`config.mk`:
```
export PLATFORM = ihp-sg13g2
export DESIGN_NAME = mouse_init_sequencer
export DESIGN_NICKNAME = d
export VERILOG_FILES = /design/src/rtl/mouse_init_sequencer.sv
export SDC_FILE = /design/constraint.sdc
export NUM_CORES = 1
export LEC_CHECK = 0
export BUFFER_PORTS_ARGS = -buffer_cell sg13g2_buf_2
export CORE_ASPECT_RATIO = 1.1
export CORE_MARGIN = 18
export CORE_UTILIZATION = 41
export DETAILED_ROUTE_END_ITERATION = 10
export PLACE_DENSITY = 0.71
export SLEW_MARGIN = 20
export SYNTH_ARGS = -nofsm -noshare
export SYNTH_HDL_FRONTEND = slang
export SYNTH_SLANG_ARGS = --single-unit
```
`constraint.sdc`:
```
create_clock -name Clk -period 1.45 [get_ports Clk]
set_input_delay 0.0725 -clock Clk [delete_from_list [all_inputs] [get_ports Clk]]
set_output_delay 0.0725 -clock Clk [all_outputs]
set_load 0.05 [all_outputs]
```
`src/rtl/mouse_init_sequencer.sv`:
```
`default_nettype none
// ============================================================================
// Module   : mouse_init_sequencer
// Brief    : PS/2 mouse bring-up (reset, BAT, ID, enable) with retry/timeout,
//            followed by 3-byte stream packet assembly.
// Revision : 1.0 - initial release
// ============================================================================
module mouse_init_sequencer #(
    parameter int TIMEOUT_CYCLES = 25000000,
    parameter int MAX_RETRIES    = 3
) (
    input  logic        Clk,
    input  logic        Reset,
    input  logic        Start,
    output logic [7:0]  TxData,
    output logic        TxValid,
    input  logic        TxReady,
    input  logic [7:0]  RxData,
    input  logic        RxValid,
    output logic [23:0] PktData,
    output logic        PktValid,
    output logic        Streaming,
    output logic        Error,
    output logic [3:0]  State
);

    localparam int c_tmo_w = (TIMEOUT_CYCLES > 1) ? $clog2(TIMEOUT_CYCLES) : 1;
    localparam int c_rty_w = (MAX_RETRIES > 0) ? $clog2(MAX_RETRIES + 1) : 1;
    localparam logic [c_tmo_w-1:0] c_tmo_last = c_tmo_w'(TIMEOUT_CYCLES - 1);
    localparam logic [c_rty_w:0]   c_max_rty  = (c_rty_w + 1)'(MAX_RETRIES);

    typedef enum logic [3:0] {
        S_IDLE      = 4'd0,
        S_SEND_RST  = 4'd1,
        S_WAIT_ACK1 = 4'd2,
        S_WAIT_BAT  = 4'd3,
        S_WAIT_ID   = 4'd4,
        S_SEND_EN   = 4'd5,
        S_WAIT_ACK2 = 4'd6,
        S_STREAM    = 4'd7,
        S_FAIL      = 4'd8
    } state_t;

    state_t             r_state;
    state_t             w_next;
    state_t             w_pass_state;
    logic [c_rty_w-1:0] r_retry;
    logic [c_rty_w:0]   w_retry_inc;
    logic [c_tmo_w-1:0] r_tmo;
    logic [1:0]         r_idx;
    logic [7:0]         r_b0;
    logic [7:0]         r_b1;
    logic [23:0]        r_pkt_data;
    logic               r_pkt_valid;
    logic               w_is_wait;
    logic               w_timeout;
    logic               w_attempt_fail;
    logic [7:0]         w_expect;

    // Per-wait-state expected reply and the state a correct reply leads to
    always_comb begin
        w_is_wait    = 1'b0;
        w_expect     = 8'hFA;
        w_pass_state = r_state;
        case (r_state)
            S_WAIT_ACK1: begin w_is_wait = 1'b1; w_expect = 8'hFA; w_pass_state = S_WAIT_BAT; end
            S_WAIT_BAT:  begin w_is_wait = 1'b1; w_expect = 8'hAA; w_pass_state = S_WAIT_ID;  end
            S_WAIT_ID:   begin w_is_wait = 1'b1; w_expect = 8'h00; w_pass_state = S_SEND_EN;  end
            S_WAIT_ACK2: begin w_is_wait = 1'b1; w_expect = 8'hFA; w_pass_state = S_STREAM;   end
            default: ;
        endcase
    end

    always_comb begin
        w_next         = r_state;
        w_attempt_fail = 1'b0;
        w_timeout      = w_is_wait && !RxValid && (r_tmo == c_tmo_last);
        w_retry_inc    = {1'b0, r_retry} + 1'b1;
        if (Start) begin
            w_next = S_SEND_RST;
        end else if (w_is_wait) begin
            if (RxValid) begin
                if (RxData == w_expect) w_next = w_pass_state;
                else                    w_attempt_fail = 1'b1;
            end else if (w_timeout) begin
                w_attempt_fail = 1'b1;
            end
        end else begin
            case (r_state)
                S_IDLE:     w_next = S_SEND_RST;
                S_SEND_RST: if (TxReady) w_next = S_WAIT_ACK1;
                S_SEND_EN:  if (TxReady) w_next = S_WAIT_ACK2;
                S_STREAM,
                S_FAIL:     w_next = r_state;
                default:    w_next = S_IDLE;
            endcase
        end
        if (w_attempt_fail) w_next = (w_retry_inc < c_max_rty) ? S_SEND_RST : S_FAIL;
    end

    always_ff @(posedge Clk) begin
        if (Reset) r_state <= S_IDLE;
        else       r_state <= w_next;
    end

    always_ff @(posedge Clk) begin
        if (Reset) begin
            r_retry     <= '0;
            r_tmo       <= '0;
            r_idx       <= 2'd0;
            r_b0        <= 8'h00;
            r_b1        <= 8'h00;
            r_pkt_data  <= 24'h0;
            r_pkt_valid <= 1'b0;
        end else begin
            r_pkt_valid <= 1'b0;
            // Counter restarts on every state change, so each wait begins at zero
            if ((w_next != r_state) || !w_is_wait) r_tmo <= '0;
            else if (r_tmo != c_tmo_last)          r_tmo <= r_tmo + 1'b1;
            if (Start) begin
                r_retry <= '0;
                r_idx   <= 2'd0;
            end else begin
                if (w_attempt_fail) r_retry <= r_retry + 1'b1;
                if ((r_state == S_STREAM) && RxValid) begin
                    case (r_idx)
                        2'd0: if (RxData[3]) begin r_b0 <= RxData; r_idx <= 2'd1; end
                        2'd1: begin r_b1 <= RxData; r_idx <= 2'd2; end
                        default: begin
                            r_pkt_data  <= {RxData, r_b1, r_b0};
                            r_pkt_valid <= 1'b1;
                            r_idx       <= 2'd0;
                        end
                    endcase
                end
            end
        end
    end

    // Start/Reset mask the offer immediately so no command escapes mid-restart
    assign TxValid   = ((r_state == S_SEND_RST) || (r_state == S_SEND_EN)) && !Start && !Reset;
    assign TxData    = (r_state == S_SEND_RST) ? 8'hFF :
                       (r_state == S_SEND_EN)  ? 8'hF4 : 8'h00;
    assign PktData   = r_pkt_data;
    assign PktValid  = r_pkt_valid;
    assign Streaming = (r_state == S_STREAM);
    assign Error     = (r_state == S_FAIL);
    assign State     = r_state;

endmodule
`default_nettype wire

```
==> results of run 1 <==
==> critical path: stages, from the launching register on <==
cell and delay, ps:
dfrbpq_2 190, nor4_2 170, and4_1 200, and4_1 160, mux2_1 160, a21o_2 140, a21o_1 160, buf_2 110
buf_2 90, a21oi_1 60
==> kinds of logic (layout without fill, tap and decap cells) <==
family | Yosys count | in the layout | synth area share [%]
AND/OR/NAND/NOR | 190 | 190 | 24.81
buffers and inverters | 37 | 205 | 4.569
AO/OA/AOI/OAI | 73 | 73 | 11.31
other | 1 | 74 | 0.1033
multiplexers | 16 | 16 | 4.130
XOR/XNOR | 17 | 17 | 3.511
flip-flops | 74 | 74 | 51.57
==> layer usage <==
layer	global-route usage, %	vias to the layer above	routed length [um]	part of all wire, %
Metal1	-	1861	-	-
Metal2	19.12	1488	8174	59
Metal3	9.559	78	5425	39
Metal4	0.01615	0	286	2.1
Metal5	0	-	0	0
==> cell type report <==
| cell class | instances | area, um^2 | area share, % |
|---|---|---|---|
| Sequential cell | 74 | 3643 | 37.97 |
| Multi-Input combinational cell | 296 | 3184 | 33.18 |
| Timing Repair Buffer | 163 | 1675 | 17.45 |
| Tie cell | 74 | 537.1 | 5.597 |
| Clock buffer | 24 | 442.7 | 4.613 |
| Inverter | 12 | 81.65 | 0.8508 |
| Clock inverter | 6 | 32.66 | 0.3403 |
==> layout by cell type, fill, tap and decap left out, drive strengths merged <==
cell	netlist	routed
buf	25	182
nand2	84	84
tiehi	1	74
dfrbpq	74	74
a21oi	52	52
nand3	19	19
nor2b	19	19
inv	12	18
mux2	16	16
nor2	13	13
nand4	10	10
a221oi	10	10
xnor2	10	10
nand2b	7	7
xor2	7	7
and2	7	7
or2	6	6
o21ai	6	6
nor4	6	6
and4	5	5
dlygate4sd3	0	5
or3	5	5
a21o	4	4
and3	4	4
nor3	3	3
or4	2	2
a22oi	1	1
==> power breakdown <==
part	switching [mW]	internal, mW
Combinational	0.158	0.100
Sequential	0.00238	2.76
Clock	0.591	0.898
Total	0.751	3.76
==> state kept, by name, summed over array words and instances (netlist names) <==
| name | cells |
|---|---|
| PktData | 24 |
| r_retry | 2 |
| PktValid | 1 |
| State | 4 |
| r_idx | 2 |
| r_b1 | 8 |
| r_b0 | 8 |
| r_tmo | 25 |
==> through the flow <==
stage | hold slack (ps) | TNS, ps | instance area [um^2]
floorplan | 175.7 | -8896 | 7782
global placement | 285.7 | -916.0 | 8711
detailed placement | 289.9 | -2247 | 8711
CTS | 9.830 | -1082 | 9379
global route | 13.18 | -4443 | 9596
finish | 29.24 | -2336 | 9596
==> repair_timing <==
action                                  CTS  global route
gates resized for setup                   8            21
cloned                                    0             0
setup buffers                            10             7
endpoints found under the setup margin   25            61
hold buffers                              5             0
pin swaps                                14            18
hold endpoints to repair                  6             0
==> final timing paths <==
kind,endpoint,startpoint,cells past startpoint
max reg2reg,r_tmo[6],r_tmo[10],9
min,r_idx[1],Reset,3
max,r_tmo[6],r_tmo[10],9
min reg2reg,PktData[14],r_b1[6],2
==> impl_metrics.toml, run 1 <==
[logic_synthesis]
synth_top_cell_by_area = "dfrbpq_1"
ys_ff_latch = 74
ys_seq_area_share_pct = 51.57
synth.area.top_cells = "dfrbpq_1, nand2_1, a21oi_1"
ys_warn_count = 1
netlist_instances = 408
yosysMostFrequentCell = "dfrbpq_1"
syn_area_um2 = 7029
synth_commonest_cells = "dfrbpq_1, nand2_1, a21oi_1, nand3_1, nor2b_1"
syn_avg_cell_area_um2 = 17.23
ys_types = 39
synth_top_area_share_pct = 51.57
synth_top_flop_cell = "dfrbpq_1"

[routing]
drtAntennaViolNets = 0
drt-pass1-iter-count = 4
wl_per_cell_um = 21.39
route.detailed.drc = 0
dr_total_vias = 3427
wirelength_um = 13890
viasPerCell = 5.280
drt_iter0_drc = 201

[grt]
grt_pass1_wl_um = 22270
grt.overflow.total = 0
grt_pass1_vias = 3522
antenna_found_initial = 0
grt.total_usage_pct = 6.892
grt_max_degree = 17

[worst_setup_path]
required_ps = 1660
reg2reg_slack_ps = -120
end_kind = "register"
critPathLaunchType = "register"
cp_max_fo = 3
cp.arrival_ps = 1780
criticalPathCategory = "reg -> reg"

[finish]
fin_util_pct = 56.72
stdcell_count = 649
drive_gt1_share_pct = 27.73
syn2layout_area_growth_pct = 36.53
antenna_cells = 0
fin_nets = 651
num-fill-cells = 887

[power]
finalPower_mw = 4.514
power_per_cell_area_nw_per_um2 = 470.4
p_leak_nw = 522.0
ir_drop_mv = 14.37

[timing]
rsz0062_at_grt = "true"
maxSlewHeadroom_pct = 90.49
fin_crit_sh_pct = 108.3
drv_fanout = 1
finalHoldViolCount = 0
fin_ws_ps = -120.9
fin_skew_ps = 3.743
timing.final.crit_period_ps = 1571
worstMarginPinSlew_ps = 238.4
timing.fmax_mhz = 636.6
slew_viol_final = 0
finalSetupViolCount = 28

[floorplan]
tap_cells = 0
rows = 36
initial_core_util_pct = 41.55
core_um2 = 16920
fp.dieW_um = 160.8
die_area_um2 = 27880
die_h_um = 173.3
io_pins = 53

[place]
dp.cells = 598
portBuffers = 52
dp_slack_ps = -119.1
dpl.hpwl_um = 10440
gp_congestion = 0.4528

[clock_network]
htreeDepth = 4
cts-root-buf = "buf_4"
clk_pin_slew_ps = 40
numCtsBuffers = 17
cts_max_path_buffers = 2
insertion_delay_ps = 340
cts_tree = "done"
cts.sink_count = 74

[outcome]
failed_checks = "fanout limit, setup timing"
status = "finished, violations left"

[min_path]
min_path_type = "in -> reg"

[run]
maxCapViolations = 0
No activity file was read; power rests on OpenSTA's default activity.
==> run 2: changes to the inputs <==
Settings changed: PLACE_DENSITY 0.71 to 0.6, SLEW_MARGIN 20 to 25.
==> run 2 against run 1 <==
Net effect:
- the run still ends with fanout limit, setup timing unresolved
- routed wire length fell by 0.76%
- via count rose by 0.23%
- die area did not move
- critical path depth fell by 1
- clock-buffer cell count rose by 2
- clock skew rose by 0.61 ps
- critical path type unchanged
- largest cell class unchanged
==> impl_metrics.toml, run 2 (synthesis gave the netlist of run 1 again) <==
[routing]
route.detailed.drc = 0
viasPerCell = 5.059
drt-pass1-iter-count = 4
drt_iter0_drc = 152
wirelength_um = 13780
drtAntennaViolNets = 0
dr_total_vias = 3435
wl_metal3_um = 5061
wl_metal2_um = 8374
wl_per_cell_um = 20.29
wl_metal4_um = 324

[finish]
mostFrequentLayoutCell = "buf_1"
fin_util_pct = 58.45
stdcell_count = 679
syn2layout_area_growth_pct = 40.68
layout_common_cells = "buf_1, tiehi, dfrbpq_1, buf_2, nand2_1"
fin_nets = 679
regMostFlops = "r_tmo"
multi_input_area_um2 = 3190
drive_gt1_share_pct = 25.92
antenna_cells = 0
seq_area_um2 = 3640
largest_reg_flops = 25
num-fill-cells = 922

[grt]
grt_pass1_wl_um = 21640
grt.total_usage_pct = 6.722
grt.overflow.total = 0
grt_pass1_vias = 3425
grt_max_degree = 17
antenna_found_initial = 0

[timing]
finalSetupViolCount = 28
rsz0062_at_grt = "true"
setup_tns_ps = -2634
slew_viol_final = 0
timing.final.crit_period_ps = 1607
maxSlewHeadroom_pct = 87.97
timing.fmax_mhz = 622.1
worstMarginPinSlew_ps = 301.7
fin_ws_ps = -157.4
fin_crit_sh_pct = 110.9
fin_skew_ps = 4.349
drv_fanout = 1
finalHoldViolCount = 0

[floorplan]
rows = 36
tap_cells = 0
io_pins = 53
initial_core_util_pct = 41.55
core_um2 = 16920
fp.dieW_um = 160.8
die_h_um = 173.3
die_area_um2 = 27880

[power]
pwr-share-comb_pct = 5.9
sequentialPowerShare_pct = 61.3
power_per_cell_area_nw_per_um2 = 456.5
p_sw_share_pct = 16.28
p_switching_uw = 735.0
ir_drop_mv = 15.54
p_leak_nw = 496.9
clkPwrFrac_pct = 32.9
internal_power_mw = 3.778
finalPower_mw = 4.514

[worst_setup_path]
cp_max_fo = 4
end_kind = "register"
critPathLaunchType = "register"
crit_family = "simple AND/OR/NAND/NOR gates"
required_ps = 1630
criticalPathCategory = "reg -> reg"
cp_cell_sequence = "and4_1, and3_2, and4_1, mux2_1, a21o_2, a21o_1, buf_2, a221oi_1"
cp_num_buf_inv = 1
cp.arrival_ps = 1790
slowest_stage = "dfrbpq_2"
slowest_delay_ps = 200
cp_common_cell = "and4_1"

[clock_network]
cts_tree = "done"
htreeDepth = 4
cts_max_path_buffers = 2
numCtsBuffers = 17
cts.sink_count = 74
insertion_delay_ps = 330
clk_pin_slew_ps = 40
cts-root-buf = "buf_4"

[outcome]
status = "finished, violations left"
failed_checks = "fanout limit, setup timing"

[place]
dpl.hpwl_um = 10460
portBuffers = 52
gp_congestion = 0.4493
dp.cells = 609

[run]
maxCapViolations = 0

[min_path]
min_path_type = "in -> reg"
run 2: worst reg2reg max path: stages, from the launching register on:
cell	delay [ps]
dfrbpq_2	200
and4_1	180
and3_2	150
and4_1	160
mux2_1	180
a21o_2	160
a21o_1	170
buf_2	110
a221oi_1	160
run 2: repair_timing:
action,CTS,global route
setup buffers,6,31
setup endpoints to repair,60,67
hold buffers,4,0
resized for setup,12,32
pin swaps,5,17
cloned,0,0
hold endpoints to repair,5,0
run 2: power groups by stage:
stage | clock [mW] | combinational, mW | sequential (mW)
CTS | 1.53 | 0.231 | 2.76
detailed placement | 0 | 0.216 | 2.79
finish | 1.48 | 0.264 | 2.77
global route | 1.63 | 0.287 | 2.76
global placement | 0 | 0.213 | 2.79
floorplan | 0 | 0.137 | 2.80
run 2: area by class of cell:
| cell class | count | area share [%] |
|---|---|---|
| clock inverters | 6 | 0.3303 |
| multi-input cells | 296 | 32.26 |
| inverters | 12 | 0.8257 |
| flip-flops and latches | 74 | 36.81 |
| repair buffers | 191 | 19.72 |
| tie cells | 74 | 5.431 |
| clock buffers | 26 | 4.624 |
run 2: path summary, 6_finish.rpt:
path / to / slack (ps) / cells after the start / from
worst max-delay path: r_tmo[2] / -160 / 8 / r_tmo[1]
worst min-delay path: PktData[16] / 40 / 4 / RxData[0]
worst max register to register: r_tmo[2] / -160 / 8 / r_tmo[1]
worst min register to register: PktData[2] / 300 / 2 / PktData[2]
run 2: layer usage:
layer	up-vias	GRT usage, %	share of wire, %
Metal1	1921	-	-
Metal2	1449	18.85	61
Metal3	63	9.061	37
Metal4	2	0.1615	2.4
Metal5	-	0	0.14
run 2: through the flow:
stage / worst slack [ps] / hold slack [ps] / area [um^2]
2_1_floorplan: -202.2 / 175.7 / 7782
5_1_grt: -242.9 / 21.02 / 9888
3_3_place_gp: -81.20 / 244.5 / 8762
4_1_cts: -64.45 / 16.88 / 9422
6_report: -157.4 / 36.54 / 9888
3_5_place_dp: -129.0 / 244.1 / 8762
==> run 3: changes to the inputs <==
Settings changed: CORE_UTILIZATION 41 to 45, PLACE_DENSITY 0.6 to 0.65.
==> run 3 against run 2 <==
Net effect:
- the flow still finishes with violations (fanout limit, setup timing)
- register-to-register slack improved by 50 ps
- routed wire length shrank 0.70%
- power decreased by 0.24%
==> impl_metrics.toml, run 3 (synthesis gave the netlist of run 1 again) <==
[clock_network]
htreeDepth = 4
numCtsBuffers = 17
clk_pin_slew_ps = 40
insertion_delay_ps = 330
cts-root-buf = "buf_4"
cts.sink_count = 74
cts_max_path_buffers = 2
cts_tree = "done"

[timing]
rsz0062_at_grt = "true"
fin_crit_sh_pct = 107.3
finalSetupViolCount = 27
timing.final.crit_period_ps = 1555
slew_viol_final = 0
setup_tns_ps = -1487
fin_ws_ps = -105.1
worstMarginPinSlew_ps = 214.4
maxSlewHeadroom_pct = 91.45
drv_fanout = 1
timing.fmax_mhz = 643.0
finalHoldViolCount = 0
fin_skew_ps = 5.970

[routing]
drtAntennaViolNets = 0
wl_per_cell_um = 20.86
dr_total_vias = 3476
drt_iter0_drc = 177
viasPerCell = 5.299
wl_metal2_um = 8091
wirelength_um = 13680
drt-pass1-iter-count = 5
route.detailed.drc = 0
wl_metal4_um = 349
wl_metal3_um = 5240

[worst_setup_path]
required_ps = 1640
cp_num_buf_inv = 2
cp_max_fo = 4
rr_startpoint = "r_tmo[1]"
crit_start = "r_tmo[1]"
slowest_stage = "dfrbpq_2"
cp.arrival_ps = 1740
cp_cell_sequence = "and4_1, and3_2, and4_1, mux2_1, a21o_2, a21o_1, buf_2, buf_2, a221oi_1"
end_kind = "register"
critPathLaunchType = "register"
criticalPathCategory = "reg -> reg"
slowest_delay_ps = 190
crit_family = "simple AND/OR/NAND/NOR gates"

[run]
maxCapViolations = 0

[floorplan]
die_area_um2 = 25930
initial_core_util_pct = 46.13
fp.dieW_um = 155.2
core_um2 = 15240
tap_cells = 0
die_h_um = 167.1
rows = 34
io_pins = 53

[finish]
drive_gt1_share_pct = 26.68
num-fill-cells = 793
regMostFlops = "r_tmo"
syn2layout_area_growth_pct = 36.32
fin_nets = 656
largest_reg_flops = 25
mostFrequentLayoutCell = "buf_1"
stdcell_count = 656
antenna_cells = 0
layout_common_cells = "buf_1, tiehi, buf_2, dfrbpq_1, nand2_1"

[place]
gp_congestion = 0.4377
portBuffers = 52
dp_slack_ps = -98.58
dpl.hpwl_um = 10350
dp.cells = 601

[grt]
grt_max_degree = 17
grt.overflow.total = 0
antenna_found_initial = 0
grt_pass1_wl_um = 22510
grt_pass1_vias = 3590
grt.total_usage_pct = 7.508

[outcome]
failed_checks = "fanout limit, setup timing"
status = "finished, violations left"

[min_path]
min_from = "RxValid"
min_path_type = "in -> reg"

[power]
finalPower_mw = 4.503
p_leak_nw = 408.5
power_per_cell_area_nw_per_um2 = 470.0
ir_drop_mv = 5.828
==> run 3: power breakdown <==
part,internal (mW),switching [mW]
clock network,0.913,0.582
logic,0.0843,0.158
registers,2.76,0.00198
total,3.76,0.742
==> run 3: area by class of cell <==
class	count	area (um^2)	share of cell area, %
multi-input combinational	296	3188	33.27
clock buffer	26	457.2	4.772
sequential	74	3640	37.99
clock inverter	6	32.66	0.3408
tie	74	537.1	5.605
timing repair buffer	168	1646	17.17
inverter	12	81.65	0.8521
==> run 3: path summary, 6_finish.rpt <==
check                to  slack, ps  depth (start not counted)
max            r_tmo[0]       -110                          9
min            r_idx[1]         40                          4
max reg2reg    r_tmo[0]       -110                          9
min reg2reg  PktData[1]        290                          2
==> run 3: through the flow <==
| step | hold slack (ps) | area (um^2) | util [%] |
|---|---|---|---|
| after floorplan | 175.7 | 7782 | - |
| after global placement | 261.9 | 8695 | 57.06 |
| after detailed placement | 264.1 | 8695 | 57.06 |
| after CTS | 31.90 | 9417 | 61.80 |
| after global routing | 27.63 | 9582 | 62.88 |
| final | 44.35 | 9582 | 62.88 |
==> run 3: layer usage <==
metal,part of all wire [%],track usage [%]
Metal5,0,0
Metal4,2.6,0.1736
Metal3,38,10.44
Metal2,59,20.55
==> run 3: timing repair <==
action	CTS	global route
gates resized for setup	13	22
hold buffers	5	0
endpoints found under the hold margin	6	0
endpoints found under the setup margin	26	69
cloned	0	0
setup buffers	13	7
pin swaps	11	10
==> run 3: worst register-to-register path, stage by stage (launching register included) <==
cell and delay, ps:
dfrbpq_2 190, and4_1 170, and3_2 150, and4_1 180, mux2_1 170, a21o_2 140, a21o_1 130, buf_2 90
buf_2 80, a221oi_1 110
